$ cat config.mk
export PLATFORM = ihp-sg13g2
export DESIGN_NAME = acc_drain_requant
export DESIGN_NICKNAME = d
export VERILOG_FILES = /design/src/rtl/acc_drain_requant.sv
export SDC_FILE = /design/constraint.sdc
export NUM_CORES = 1
export LEC_CHECK = 0
export BUFFER_PORTS_ARGS = -buffer_cell sg13g2_buf_2
export CAP_MARGIN = 20
export CORE_MARGIN = 20
export CORE_UTILIZATION = 35
export CTS_CLUSTER_SIZE = 4
export DETAILED_ROUTE_END_ITERATION = 7
export GPL_TIMING_DRIVEN = 0
export HOLD_SLACK_MARGIN = 0.1
export SLEW_MARGIN = 20
export SYNTH_ARGS = -nofsm -noshare
export SYNTH_HDL_FRONTEND = slang
export SYNTH_SLANG_ARGS = --single-unit
$ cat constraint.sdc
create_clock -name clk -period 4.2 [get_ports clk]
set_input_delay 1.05 -clock clk [delete_from_list [all_inputs] [get_ports clk]]
set_output_delay 1.05 -clock clk [all_outputs]
set_load 0.02 [all_outputs]
$ cat src/rtl/acc_drain_requant.sv
// Drain stage for one systolic PE row: snapshots the accumulators on capture, clears the PEs,
// then streams each column out as a rounded, optionally ReLU'd, saturated int8.
module acc_drain_requant #(
  parameter int N_COLS = 8,
  parameter int ACC_W  = 32,
  parameter int OUT_W  = 8,
  parameter int IDX_W  = $clog2(N_COLS)
) (
  input  logic                    clk,
  input  logic                    rst,
  input  logic [N_COLS*ACC_W-1:0] acc_in,
  input  logic                    capture,
  input  logic [4:0]              shift,
  input  logic                    relu_en,
  output logic                    pe_clr,
  output logic                    out_valid,
  input  logic                    out_ready,
  output logic [OUT_W-1:0]        out_data,
  output logic [IDX_W-1:0]        out_idx,
  output logic                    out_last,
  output logic                    busy,
  output logic                    overrun
);

  typedef enum logic {StIdle, StDrain} state_e;

  localparam logic [IDX_W-1:0] LastIdx = IDX_W'(N_COLS - 1);
  localparam logic signed [ACC_W:0] SatHi = {{(ACC_W-OUT_W+2){1'b0}}, {(OUT_W-1){1'b1}}};
  localparam logic signed [ACC_W:0] SatLo = ~SatHi;
  localparam logic [OUT_W-1:0] OutMax = {1'b0, {(OUT_W-1){1'b1}}};
  localparam logic [OUT_W-1:0] OutMin = {1'b1, {(OUT_W-1){1'b0}}};

  state_e                    state_q, state_d;
  logic [N_COLS*ACC_W-1:0]   shadow_q, shadow_d;
  logic [4:0]                shift_q, shift_d;
  logic                      relu_q, relu_d;
  logic [IDX_W-1:0]          idx_q, idx_d;
  logic                      pe_clr_q, pe_clr_d;
  logic                      overrun_q, overrun_d;

  logic                      xfer, last_xfer, accept;
  logic signed [ACC_W-1:0]   sel_acc;
  logic signed [ACC_W:0]     acc_ext, rnd, rounded, shifted;
  logic [OUT_W-1:0]          rq_val;

  // State register
  always_ff @(posedge clk) begin
    if (rst) state_q <= StIdle;
    else     state_q <= state_d;
  end

  // A capture is only taken when idle or on the final beat's handshake.
  always_comb begin
    xfer      = out_valid && out_ready;
    last_xfer = xfer && out_last;
    accept    = capture && ((state_q == StIdle) || last_xfer);
    state_d   = state_q;
    unique case (state_q)
      StIdle:  if (capture) state_d = StDrain;
      StDrain: if (last_xfer) state_d = capture ? StDrain : StIdle;
      default: state_d = StIdle;
    endcase
  end

  always_comb begin
    shadow_d  = shadow_q;
    shift_d   = shift_q;
    relu_d    = relu_q;
    idx_d     = idx_q;
    pe_clr_d  = accept;
    overrun_d = overrun_q || (capture && !accept);
    if (accept) begin
      shadow_d = acc_in;
      shift_d  = shift;
      relu_d   = relu_en;
      idx_d    = '0;
    end else if (xfer) begin
      idx_d = last_xfer ? '0 : idx_q + 1'b1;
    end
  end

  always_ff @(posedge clk) begin
    if (rst) begin
      shadow_q  <= '0;
      shift_q   <= '0;
      relu_q    <= 1'b0;
      idx_q     <= '0;
      pe_clr_q  <= 1'b0;
      overrun_q <= 1'b0;
    end else begin
      shadow_q  <= shadow_d;
      shift_q   <= shift_d;
      relu_q    <= relu_d;
      idx_q     <= idx_d;
      pe_clr_q  <= pe_clr_d;
      overrun_q <= overrun_d;
    end
  end

  // One extra bit of headroom so the half-LSB rounding add cannot wrap.
  always_comb begin
    sel_acc = shadow_q[int'(idx_q)*ACC_W +: ACC_W];
    acc_ext = {sel_acc[ACC_W-1], sel_acc};
    rnd     = '0;
    if (shift_q != 5'd0) rnd = (ACC_W+1)'(1) << (shift_q - 5'd1);
    rounded = acc_ext + rnd;
    shifted = rounded >>> shift_q;
    if (relu_q && shifted < 0) rq_val = '0;
    else if (shifted > SatHi)  rq_val = OutMax;
    else if (shifted < SatLo)  rq_val = OutMin;
    else                       rq_val = shifted[OUT_W-1:0];
  end

  always_comb begin
    busy      = (state_q == StDrain);
    out_valid = busy;
    out_idx   = idx_q;
    out_last  = busy && (idx_q == LastIdx);
    out_data  = busy ? rq_val : '0;
    pe_clr    = pe_clr_q;
    overrun   = overrun_q;
  end

endmodule

==> summary.md, run 1 <==
| Metric | Value |
|---|---|
| Worst Path Class, Setup | register to output port |
| Initial antenna violation count | 0 |
| Crit Path Max Fanout | 8 |
| Final hold violations | 0 |
| Max-cap viol count | 0 |
| Num CTS Buffers | 84 |
| Placed Instances | 2,964 |
| Tap Count | 0 |
| Slew Viols, Final | 0 |
| Power Dens Cells | 197.4 nW/um^2 |
| Drt initial violations | 1,884 |
| Slew margin rel. | 84.38% |
| Leak pwr | 3.606 uW |
| Post-synth top area cell | dfrbpq_1 |
| CTS sink cnt | 268 |
| Fillers | 5,750 |
| Design Power | 9385 uW |
| Area growth from synthesis to layout | 35.07% |
| Logic gate share of total power | 12.4% |
| Die width | 357.1 um |
| Startpoint types | register |
| Clk buf depth | 3 |
| Largest net degree at the start of global routing | 17 |
| Reg power frac | 39.4% |
| P_int | 7510 uW |
| Post-Place Setup Slack | -2.769 ns |
| Worst Path Required | 3.15 ns |
| DR vias/cell | 6.597 |
| Overall Global Routing Usage | 12.26% |
| Finished Layout Cells | 3,170 |
| Multi-input gate area | 17,430 um^2 |
| P_sw | 1871 uW |
| Worst skew pair latency | 0.33 ns |
| RSZ-0062 raised after global routing | true |
| Gr ovfl total | 0 |
| # H-tree levels | 4 |
| Mapped Area | 35,200 um^2 |
| Final WS setup | -1.146 ns |
| Initial core utilization | 35.41% |
| Switching share of power | 19.94% |
| CTS tree | done |
| IO Count | 282 |
| Max-fanout violation count | 1 |
| IO Port Bufs | 280 |
| Netlist cell types | 42 |
| Share of cells above drive strength 1 | 20.60% |
| Post-synthesis sequential area ratio | 37.31% |
| Vias in the first global route | 20.30k |
| Slowest CP cell | mux4_1 |
| Core footprint | 99,390 um^2 |
| Critical Path Most Common Cell | buf_16 |
| Worst-margin pin slew | 0.3917 ns |
| Via count | 20.91k |
| GPL Wtd Cong | 0.6516 |
| First-pass GRT wire length | 170,300 um |
| Dominant synthesized flop cell | dfrbpq_1 |
| Post-synthesis register bit count | 268 |
| Final wirelength | 123,600 um |
| Clock Skews | 0.03351 ns |
| Final core utilization | 47.83% |
| Chip Height | 357.1 um |
| Peak Freq | 0.1870 GHz |
| Cells after Synth | 2,275 |
| Detailed-route DRC error count | 0 |
| Crit. End Element | output port |
| CP max stage delay | 0.26 ns |
| Std cell rows | 83 |
| Setup violators final | 8 |
| Reg clk slew, reported paths | 0.02 ns |
| Synthesized area per cell | 15.47 um^2 |
| Outcome | finished, violations left |
| Synth top area cells | dfrbpq_1 37%, a22oi_1 9.1%, mux4_1 6.4% |
| Crit path time final | 5.346 ns |
| Ant diodes | 0 |
| Hold_buf cts | 0 |
| WL per Instance | 38.99 um |
| Layout Nets | 3,422 |
| Failing checks | max-fanout violations, negative setup slack |
| Clk pwr share | 48.2% |
| Drt pass-1 iters | 5 |
| Register Area | 13,130 um^2 |
| Period utilization | 127.3% |
| Share of the synthesized area in the top cell type | 37.31% |
| Antenna-violating nets left | 0 |
| WP data arrival | 4.30 ns |
| Final HPWL DP | 100,700 um |
| Count of yosys warnings during synthesis | 1 |
| HP Class | register to register |
| Peak VDD IR | 4.475 mV |
| DIE AREA | 127,500 um^2 |
| Commonest cells post-synth | 294 x a22oi_1, 294 x inv_1, 268 x dfrbpq_1 |
| Worst hold margin | 0.3147 ns |
| Root Buffer Master | buf_16 |
==> power groups by stage <==
stage / registers, uW / logic [uW] / clock network, uW
2_1_floorplan: 3700 / 618 / 0
3_3_place_gp: 3710 / 953 / 0
3_5_place_dp: 3720 / 1010 / 0
4_1_cts: 3700 / 1070 / 4500
5_1_grt: 3710 / 1240 / 4620
6_report: 3700 / 1170 / 4520
==> worst max-delay path, delay by kind of cell, from the launching register on <==
kind	cells	cell delay (ns)
buffers and inverters	14	1.39
AOI/OAI and AO/OA	7	0.85
DFF	1	0.21
xor gates and xnor gates	1	0.20
muxes	4	0.76
and+or+nand+nor	4	0.54
==> placed cells by master, fill, tap and decap left out, types with 40 or more instances in the layout <==
| cell | n |
|---|---|
| nand2b_1 | 40 |
| tiehi | 268 |
| nor2_1 | 135 |
| buf_2 | 360 |
| buf_8 | 65 |
| mux4_1 | 59 |
| a22oi_1 | 294 |
| a21oi_1 | 84 |
| buf_16 | 127 |
| nand2_1 | 113 |
| buf_1 | 313 |
| mux2_1 | 116 |
| xnor2_1 | 48 |
| buf_4 | 40 |
| a221oi_1 | 57 |
| o21ai_1 | 89 |
| nand3_1 | 52 |
| dfrbpq_1 | 266 |
| inv_1 | 293 |
| and2_1 | 45 |
==> state kept, by name (all words and copies together), names as in the netlist <==
signal    flops
out_idx       3
overrun       1
shift_q       5
busy          1
shadow_q    256
relu_q        1
pe_clr        1
==> cells by family after synthesis <==
kind of cell	after synthesis	share of synthesized area [%]
multiplexers	182	12.74
flip-flops	268	37.31
XOR/XNOR	64	2.640
AND/OR/NAND/NOR	615	16.22
other	1	0.02063
buffers and inverters	572	13.42
AO/OA/AOI/OAI	573	17.65
==> per-stage QoR <==
step           cell area [um^2]  TNS (ns)
4_1_cts                   46800    -7.189
3_5_place_dp              40710    -37.62
5_1_grt                   47540    -10.44
6_report                  47540    -8.116
3_3_place_gp              39680    -7.091
2_1_floorplan             37140         0
==> metal layers <==
layer   global-route usage [%]  wire length [um]
Metal4                  0.9624             10090
Metal5                 0.08293               327
Metal2                   28.26             55690
Metal3                   20.55             57490
==> area by class of cell <==
| cell class | instances | share of cell area [%] |
|---|---|---|
| plain buffers | 266 | 6.882 |
| clock buffers | 100 | 9.302 |
| inverters | 295 | 3.393 |
| tie cells | 268 | 4.092 |
| flip-flops and latches | 268 | 27.63 |
| multi-input cells | 1434 | 36.68 |
| repair buffers | 539 | 12.03 |
==> final timing paths <==
kind,depth (start not counted),start,endpoint,slack (ns)
setup / recovery,30,out_idx[1]$_SDFFE_PP0P_,out_data[2],-1.15
hold / removal,2,shadow_q[183]$_SDFFE_PP0P_,shadow_q[183]$_SDFFE_PP0P_,0.31
setup reg to reg,21,out_idx[1]$_SDFFE_PP0P_,shadow_q[247]$_SDFFE_PP0P_,1.22
hold reg to reg,2,shadow_q[183]$_SDFFE_PP0P_,shadow_q[183]$_SDFFE_PP0P_,0.31
==> repair_timing <==
action / 4_1_cts / 5_1_grt
resized for setup: 181 / 41
setup buffers: 75 / 43
gates cloned: 0 / 0
setup endpoints to repair: 85 / 8
pin swaps: 50 / 29
Note: power is estimated with default switching activity, not from simulation.
==> inputs of run 2 (changes only) <==
--- a/config.mk
+++ b/config.mk
@@ -18,2 +18,3 @@
 export SYNTH_HDL_FRONTEND = slang
 export SYNTH_SLANG_ARGS = --single-unit
+export TNS_END_PERCENT = 5
==> constraint.sdc (replaced) <==
create_clock -name clk -period 4.2 [get_ports clk]
set_input_delay 0.42 -clock clk [delete_from_list [all_inputs] [get_ports clk]]
set_output_delay 0.42 -clock clk [all_outputs]
set_load 0.02 [all_outputs]
==> run 2 against run 1 <==
Compared with the run above:
- the run still ends with max-fanout violations, negative setup slack unresolved
- cell count decreased by 0.41%
- critical endpoint is now out_data[5]
- setup slack improved by 0.67 ns
- largest power group unchanged
- final area shrank 1.2%
- largest cell class unchanged
- maximum frequency up 14%
==> summary.md, run 2 (synthesized netlist as in run 1, its figures left out) <==
| Metric | Value |
|---|---|
| Final hold violations | 0 |
| Final WS setup | -0.4787 ns |
| Crit Path Max Fanout | 8 |
| Layout Nets | 3,412 |
| WP data arrival | 4.26 ns |
| Gr ovfl total | 0 |
| Most frequent cells in the layout | 355 x buf_2, 313 x buf_1, 294 x a22oi_1, 292 x inv_1, 268 x tiehi |
| Area growth from synthesis to layout | 33.38% |
| First-pass GRT wire length | 169,900 um |
| P_int | 7459 uW |
| DR vias/cell | 6.600 |
| Clk buf depth | 3 |
| Period utilization | 111.4% |
| Detailed-route DRC error count | 0 |
| Drt pass-1 iters | 5 |
| Final wirelength | 122,200 um |
| CTS tree | done |
| Core footprint | 99,390 um^2 |
| Metal4 wire len | 9929 um |
| Overall Global Routing Usage | 12.18% |
| Root Buffer Master | buf_16 |
| Logic gate share of total power | 11.9% |
| Worst hold margin | 0.2714 ns |
| DIE AREA | 127,500 um^2 |
| Reg-to-Reg End | shadow_q[246]$_SDFFE_PP0P_ |
| Tap Count | 0 |
| Post-DP Area | 40,700 um^2 |
| Reg clk slew, reported paths | 0.03 ns |
| Initial antenna violation count | 0 |
| Multi-input gate area | 17,450 um^2 |
| Power Dens Cells | 198.7 nW/um^2 |
| RSZ-0062 raised after global routing | true |
| Initial core utilization | 35.41% |
| Max-fanout violation count | 1 |
| IO Count | 282 |
| Drt initial violations | 1,780 |
| Slew Viols, Final | 0 |
| Worst skew pair latency | 0.33 ns |
| Clk pwr share | 48.4% |
| Std cell rows | 83 |
| Max-cap viol count | 0 |
| Metal2 WL | 54,800 um |
| # H-tree levels | 4 |
| CP max stage delay | 0.28 ns |
| Fillers | 5,813 |
| Share of cells above drive strength 1 | 20.46% |
| Crit. End Element | output port |
| Slew margin rel. | 81.71% |
| Most common cell after layout, fill and taps aside | buf_2 |
| Worst Path Required | 3.78 ns |
| Clock Skews | 0.02027 ns |
| Hold Path Sink | shadow_q[181]$_SDFFE_PP0P_ |
| Startpoint types | register |
| Switching share of power | 20.00% |
| Antenna-violating nets left | 0 |
| IO Port Bufs | 280 |
| Failing checks | max-fanout violations, negative setup slack |
| Critical Path Most Common Cell | buf_8 |
| Chip Height | 357.1 um |
| R2R cell count | 21 |
| WL per Instance | 38.72 um |
| GPL Wtd Cong | 0.6504 |
| Vias in the first global route | 20.18k |
| Worst-margin pin slew | 0.4587 ns |
| P_sw | 1866 uW |
| Peak VDD IR | 5.874 mV |
| CTS sink cnt | 268 |
| RR Startpoint | out_idx[1]$_SDFFE_PP0P_ |
| Num CTS Buffers | 84 |
| HP Class | input pin to register |
| R2r setup slk | 1.28 ns |
| Largest net degree at the start of global routing | 17 |
| Reg with most FFs | shadow_q |
| Leak pwr | 3.629 uW |
| Register Area | 13,130 um^2 |
| Final HPWL DP | 99,910 um |
| Wire length on Metal3 | 57,220 um |
| Crit path time final | 4.679 ns |
| Outcome | finished, violations left |
| Hold Path Stages | 3 |
| Slowest CP cell | mux4_1 |
| Setup violators final | 7 |
| Hold_sp | acc_in[181] |
| Ant diodes | 0 |
| Worst Path Class, Setup | register to output port |
| Fin area | 46,940 um^2 |
| Reg power frac | 39.7% |
| Peak Freq | 0.2137 GHz |
| Max Used Layer | Metal5 |
| Final core utilization | 47.23% |
| Max reg flops | 256 |
| Die width | 357.1 um |
| Via count | 20.84k |
## run 2: cell types whose count changed in the layout (fill, tap and decap cells not counted), moves of 5 or more
cell,before,now
buf_4,40,51
buf_16,127,114
buf_2,360,355
buf_8,65,59
## run 2: stage by stage
| step | instances | power [uW] | setup TNS, ns | setup slack (ns) |
|---|---|---|---|---|
| 3_3_place_gp | 2822 | 4666 | -2.837 | -0.4074 |
| 3_5_place_dp | 2964 | 4722 | -35.76 | -2.147 |
| 4_1_cts | 3108 | 9244 | -3.555 | -0.5102 |
| 5_1_grt | 3157 | 9514 | -4.746 | -0.6828 |
| 2_1_floorplan | 2542 | 4315 | 0 | 0.5960 |
| 6_report | 3157 | 9328 | -3.321 | -0.4787 |
## run 2: metal layers
layer | vias up | global-route usage (%)
Metal2 | 9837 | 28.13
Metal3 | 1188 | 20.53
Metal4 | 38 | 0.8458
Metal5 | - | 0
Metal1 | 9774 | -
## run 2: layout make-up
type	count	share of cell area, %
Multi-Input combinational cell	1434	37.18
Sequential cell	268	27.98
Timing Repair Buffer	524	11.05
Clock buffer	97	9.373
Buffer	271	6.837
Tie cell	268	4.143
Inverter	295	3.440
## run 2: how the worst max path moves through the flow
stage,endpoint,start,slack (ns)
floorplan,out_data[6],out_idx[1]$_SDFFE_PP0P_,0.60
global placement,out_data[5],out_idx[1]$_SDFFE_PP0P_,-0.41
detailed placement,out_data[6],out_idx[1]$_SDFFE_PP0P_,-2.15
CTS,out_data[5],out_idx[1]$_SDFFE_PP0P_,-0.51
global route,out_data[5],out_idx[1]$_SDFFE_PP0P_,-0.68
finish,out_data[5],out_idx[1]$_SDFFE_PP0P_,-0.48
## run 2: power by group through the flow
stage / registers (uW) / logic, uW / clock network [uW]
after floorplan: 3700 / 618 / 0
after global placement: 3710 / 951 / 0
after detailed placement: 3720 / 1010 / 0
after CTS: 3700 / 1050 / 4490
after global routing: 3710 / 1180 / 4620
final: 3700 / 1110 / 4520
## run 2: timing repair
| action | in CTS | in global routing |
|---|---|---|
| hold buffers | 0 | 0 |
| pin swaps | 36 | 47 |
| setup buffers | 50 | 52 |
| resized for setup | 131 | 56 |
| endpoints found under the setup margin | 117 | 7 |
## run 2: worst max-delay path, delay by kind of cell (launching register included)
kind	cells	cell delay (ns)
compound gates	9	1.08
buf+inv	15	1.48
flops	1	0.21
mux	2	0.45
simple gates	5	0.71
==> inputs of run 3 (changes only) <==
ABC_AREA = 1   (was unset)
CTS_BUF_LIST = sg13g2_buf_8   (was unset)
SLEW_MARGIN = unset   (was 20)
==> run 3 against run 2 <==
Compared with the run above:
- the flow still finishes with violations (max-fanout violations, negative setup slack)
- first-iteration DRC count shrank 30%
- sequential share of layout area grew 5.2 points
- total power shrank 23%
- sequential cell count is the same
- synthesized area shrank 17%
- combinational power shrank 14%
- global-route usage shrank 0.88 points
- non-clock buffer count shrank 57
- final area shrank 16%
- sequential power is essentially flat
- die area shrank 15%
- synthesized cell count shrank 2.8%
- highest routed layer unchanged
==> summary.md, run 3 <==
| Metric | Value |
|---|---|
| Ant diodes | 0 |
| Reg power frac | 51.2% |
| DIE AREA | 108,300 um^2 |
| Vias in the first global route | 18.48k |
| Clock Skews | 0.01384 ns |
| Dominant synthesized flop cell | dfrbpq_1 |
| IO Port Bufs | 281 |
| Num CTS Buffers | 84 |
| Count of yosys warnings during synthesis | 1 |
| Via count | 18.15k |
| IO Count | 282 |
| CTS sink cnt | 268 |
| Top Usage Layer GRT | Metal2 |
| Area growth from synthesis to layout | 35.48% |
| Tap Count | 0 |
| Largest net degree at the start of global routing | 17 |
| Worst Path Class, Setup | register to output port |
| Layout Nets | 3,427 |
| Antenna-violating nets left | 0 |
| Final hold violations | 0 |
| Setup violators final | 7 |
| Gr ovfl total | 0 |
| Metal3 Use GR | 18.21% |
| Clk pwr share | 35.6% |
| Drt pass-1 iters | 4 |
| Crit. End Element | output port |
| Core footprint | 81,780 um^2 |
| Metal2 Use GR | 26.06% |
| P_int | 5697 uW |
| Max reg flops | 256 |
| Reg with most FFs | shadow_q |
| Most common cell after layout, fill and taps aside | nand2_1 |
| Slew margin rel. | 86.94% |
| HP Class | input pin to register |
| Post-synthesis register bit count | 268 |
| Fin area | 39,620 um^2 |
| Synthesized area per cell | 13.23 um^2 |
| Peak VDD IR | 5.129 mV |
| R2R cell count | 27 |
| CTS tree | done |
| Switching share of power | 20.85% |
| Startpoint types | register |
| Overall Global Routing Usage | 11.30% |
| Peak Freq | 0.1964 GHz |
| Most frequent cells in the layout | 418 x nand2_1, 375 x o21ai_1, 359 x buf_1, 310 x buf_2, 303 x inv_1 |
| Netlist cell types | 34 |
| Crit path time final | 5.092 ns |
| Share of cells above drive strength 1 | 21.37% |
| Worst skew pair latency | 0.34 ns |
| Max-fanout violation count | 1 |
| Post-Place Setup Slack | -2.013 ns |
| Outcome | finished, violations left |
| Metal4 Use GR | 1.868% |
| Worst-margin pin slew | 0.3275 ns |
| Root Buffer Master | buf_8 |
| RSZ-0062 raised after global routing | true |
| Post-DP Area | 34,640 um^2 |
| Reg clk slew, reported paths | 0.03 ns |
| Drt initial violations | 1,244 |
| Detailed-route DRC error count | 0 |
| WL per Instance | 30.02 um |
| Clk buf depth | 3 |
| Final WS setup | -0.8923 ns |
| Crit Path Max Fanout | 7 |
| Failing checks | max-fanout violations, negative setup slack |
| Slew Viols, Final | 0 |
| Std cell rows | 75 |
| GPL Wtd Cong | 0.5664 |
| Final wirelength | 95,220 um |
| Final HPWL DP | 76,450 um |
| Max-cap viol count | 0 |
| Period utilization | 121.2% |
| Chip Height | 329.1 um |
| Post-synth top area cell | dfrbpq_1 |
| Most frequent cell after synthesis | nand2_1 |
| Share of the synthesized area in the top cell type | 44.90% |
| Post-synthesis sequential area ratio | 44.90% |
| Power Dens Cells | 181.8 nW/um^2 |
| Critical Path Most Common Cell | nand2_2 |
| WP data arrival | 4.67 ns |
| # H-tree levels | 4 |
| Worst Path Required | 3.78 ns |
| Initial core utilization | 35.76% |
| Initial antenna violation count | 0 |
| Logic gate share of total power | 13.2% |
| Die width | 329.1 um |
| P_sw | 1501 uW |
| DR vias/cell | 5.722 |
| Commonest cells post-synth | 444 x nand2_1, 375 x o21ai_1, 310 x inv_1 |
| Mapped Area | 29,240 um^2 |
| Synth top area cells | dfrbpq_1 45%, o21ai_1 12%, nand2_1 11% |
| Cells after Synth | 2,211 |
| Leak pwr | 2.858 uW |
| First-pass GRT wire length | 136,700 um |
| Slowest CP cell | dfrbpq_2 |
| Hold Path Stages | 2 |
| CP max stage delay | 0.21 ns |
| Hold_buf cts | 0 |
-- run 3: changes by cell type in the layout (fill, tap and decap cells not counted), moves of 52 or more --
cell and delta:
nand3_1 +52, buf_8 +75, mux4_1 -59, nand2_2 +83
a22oi_1 -262, o21ai_1 +286, buf_16 -106, mux2_1 -110
nand2_1 +306
-- run 3: worst paths after layout --
kind	from	end	slack, ns
worst max-delay path	out_idx[0]$_SDFFE_PP0P_	out_data[4]	-0.89
worst min-delay path	rst	overrun$_SDFF_PP0_	0.23
worst max register to register	out_idx[0]$_SDFFE_PP0P_	shadow_q[19]$_SDFFE_PP0P_	0.30
worst min register to register	shadow_q[235]$_SDFFE_PP0P_	shadow_q[235]$_SDFFE_PP0P_	0.29
-- run 3: power groups by stage --
| stage | logic, uW | registers, uW | clock network, uW |
|---|---|---|---|
| floorplan | 498 | 3700 | 0 |
| finish | 953 | 3690 | 2560 |
| detailed placement | 818 | 3710 | 0 |
| global route | 1040 | 3690 | 2680 |
| global placement | 771 | 3710 | 0 |
| CTS | 904 | 3690 | 2550 |
-- run 3: worst max-delay path: cells and delay by family (launching register included) --
family	cells	cell delay, ns
AOI/OAI and AO/OA	6	0.50
xor gates and xnor gates	1	0.17
buffers and inverters	11	0.91
DFF	1	0.21
and+or+nand+nor	38	2.52
-- run 3: cell type report --
| class | count | area [um^2] |
|---|---|---|
| Timing Repair Buffer | 601 | 5617 |
| Sequential cell | 268 | 13140 |
| Clock buffer | 97 | 2288 |
| Tie cell | 268 | 1945 |
| Buffer | 137 | 1384 |
| Fill cell | 4933 | 42170 |
| Inverter | 322 | 1823 |
| Multi-Input combinational cell | 1479 | 13420 |
-- run 3: cells by family (layout without fill, tap and decap cells) --
logic type	count (synthesis)	count (layout)	synth area share [%]
other cells	1	268	0.02482
flops	268	268	44.90
mux	6	6	0.3723
compound gates	586	586	18.83
simple gates	852	852	23.62
buf+inv	463	1157	10.51
xor+xnor	35	35	1.737
-- run 3: through the flow --
step	total power [uW]	hold WS [ns]	cells	util [%]	setup TNS (ns)
floorplan	4195	0.2765	2478	-	0
global placement	4478	0.2868	2759	41.24	-3.517
global route	7413	0.1951	3172	48.44	-8.851
finish	7201	0.2278	3172	48.44	-6.197
detailed placement	4529	0.2904	2885	42.36	-70.41
CTS	7144	0.2045	3154	48.05	-4.427
-- run 3: timing repair --
| action | in CTS | in global routing |
|---|---|---|
| setup endpoints to repair | 187 | 50 |
| setup buffers | 178 | 25 |
| pin swaps | 72 | 54 |
| resized for setup | 198 | 35 |
| endpoints found under the hold margin | 0 | 0 |
-- run 3: per-layer routing --
layer,wire [um],up-vias,part of all wire (%)
Metal5,47,-,0.049
Metal4,8247,9,8.7
Metal3,42220,854,44
Metal2,44710,8323,47
Metal1,-,8963,-
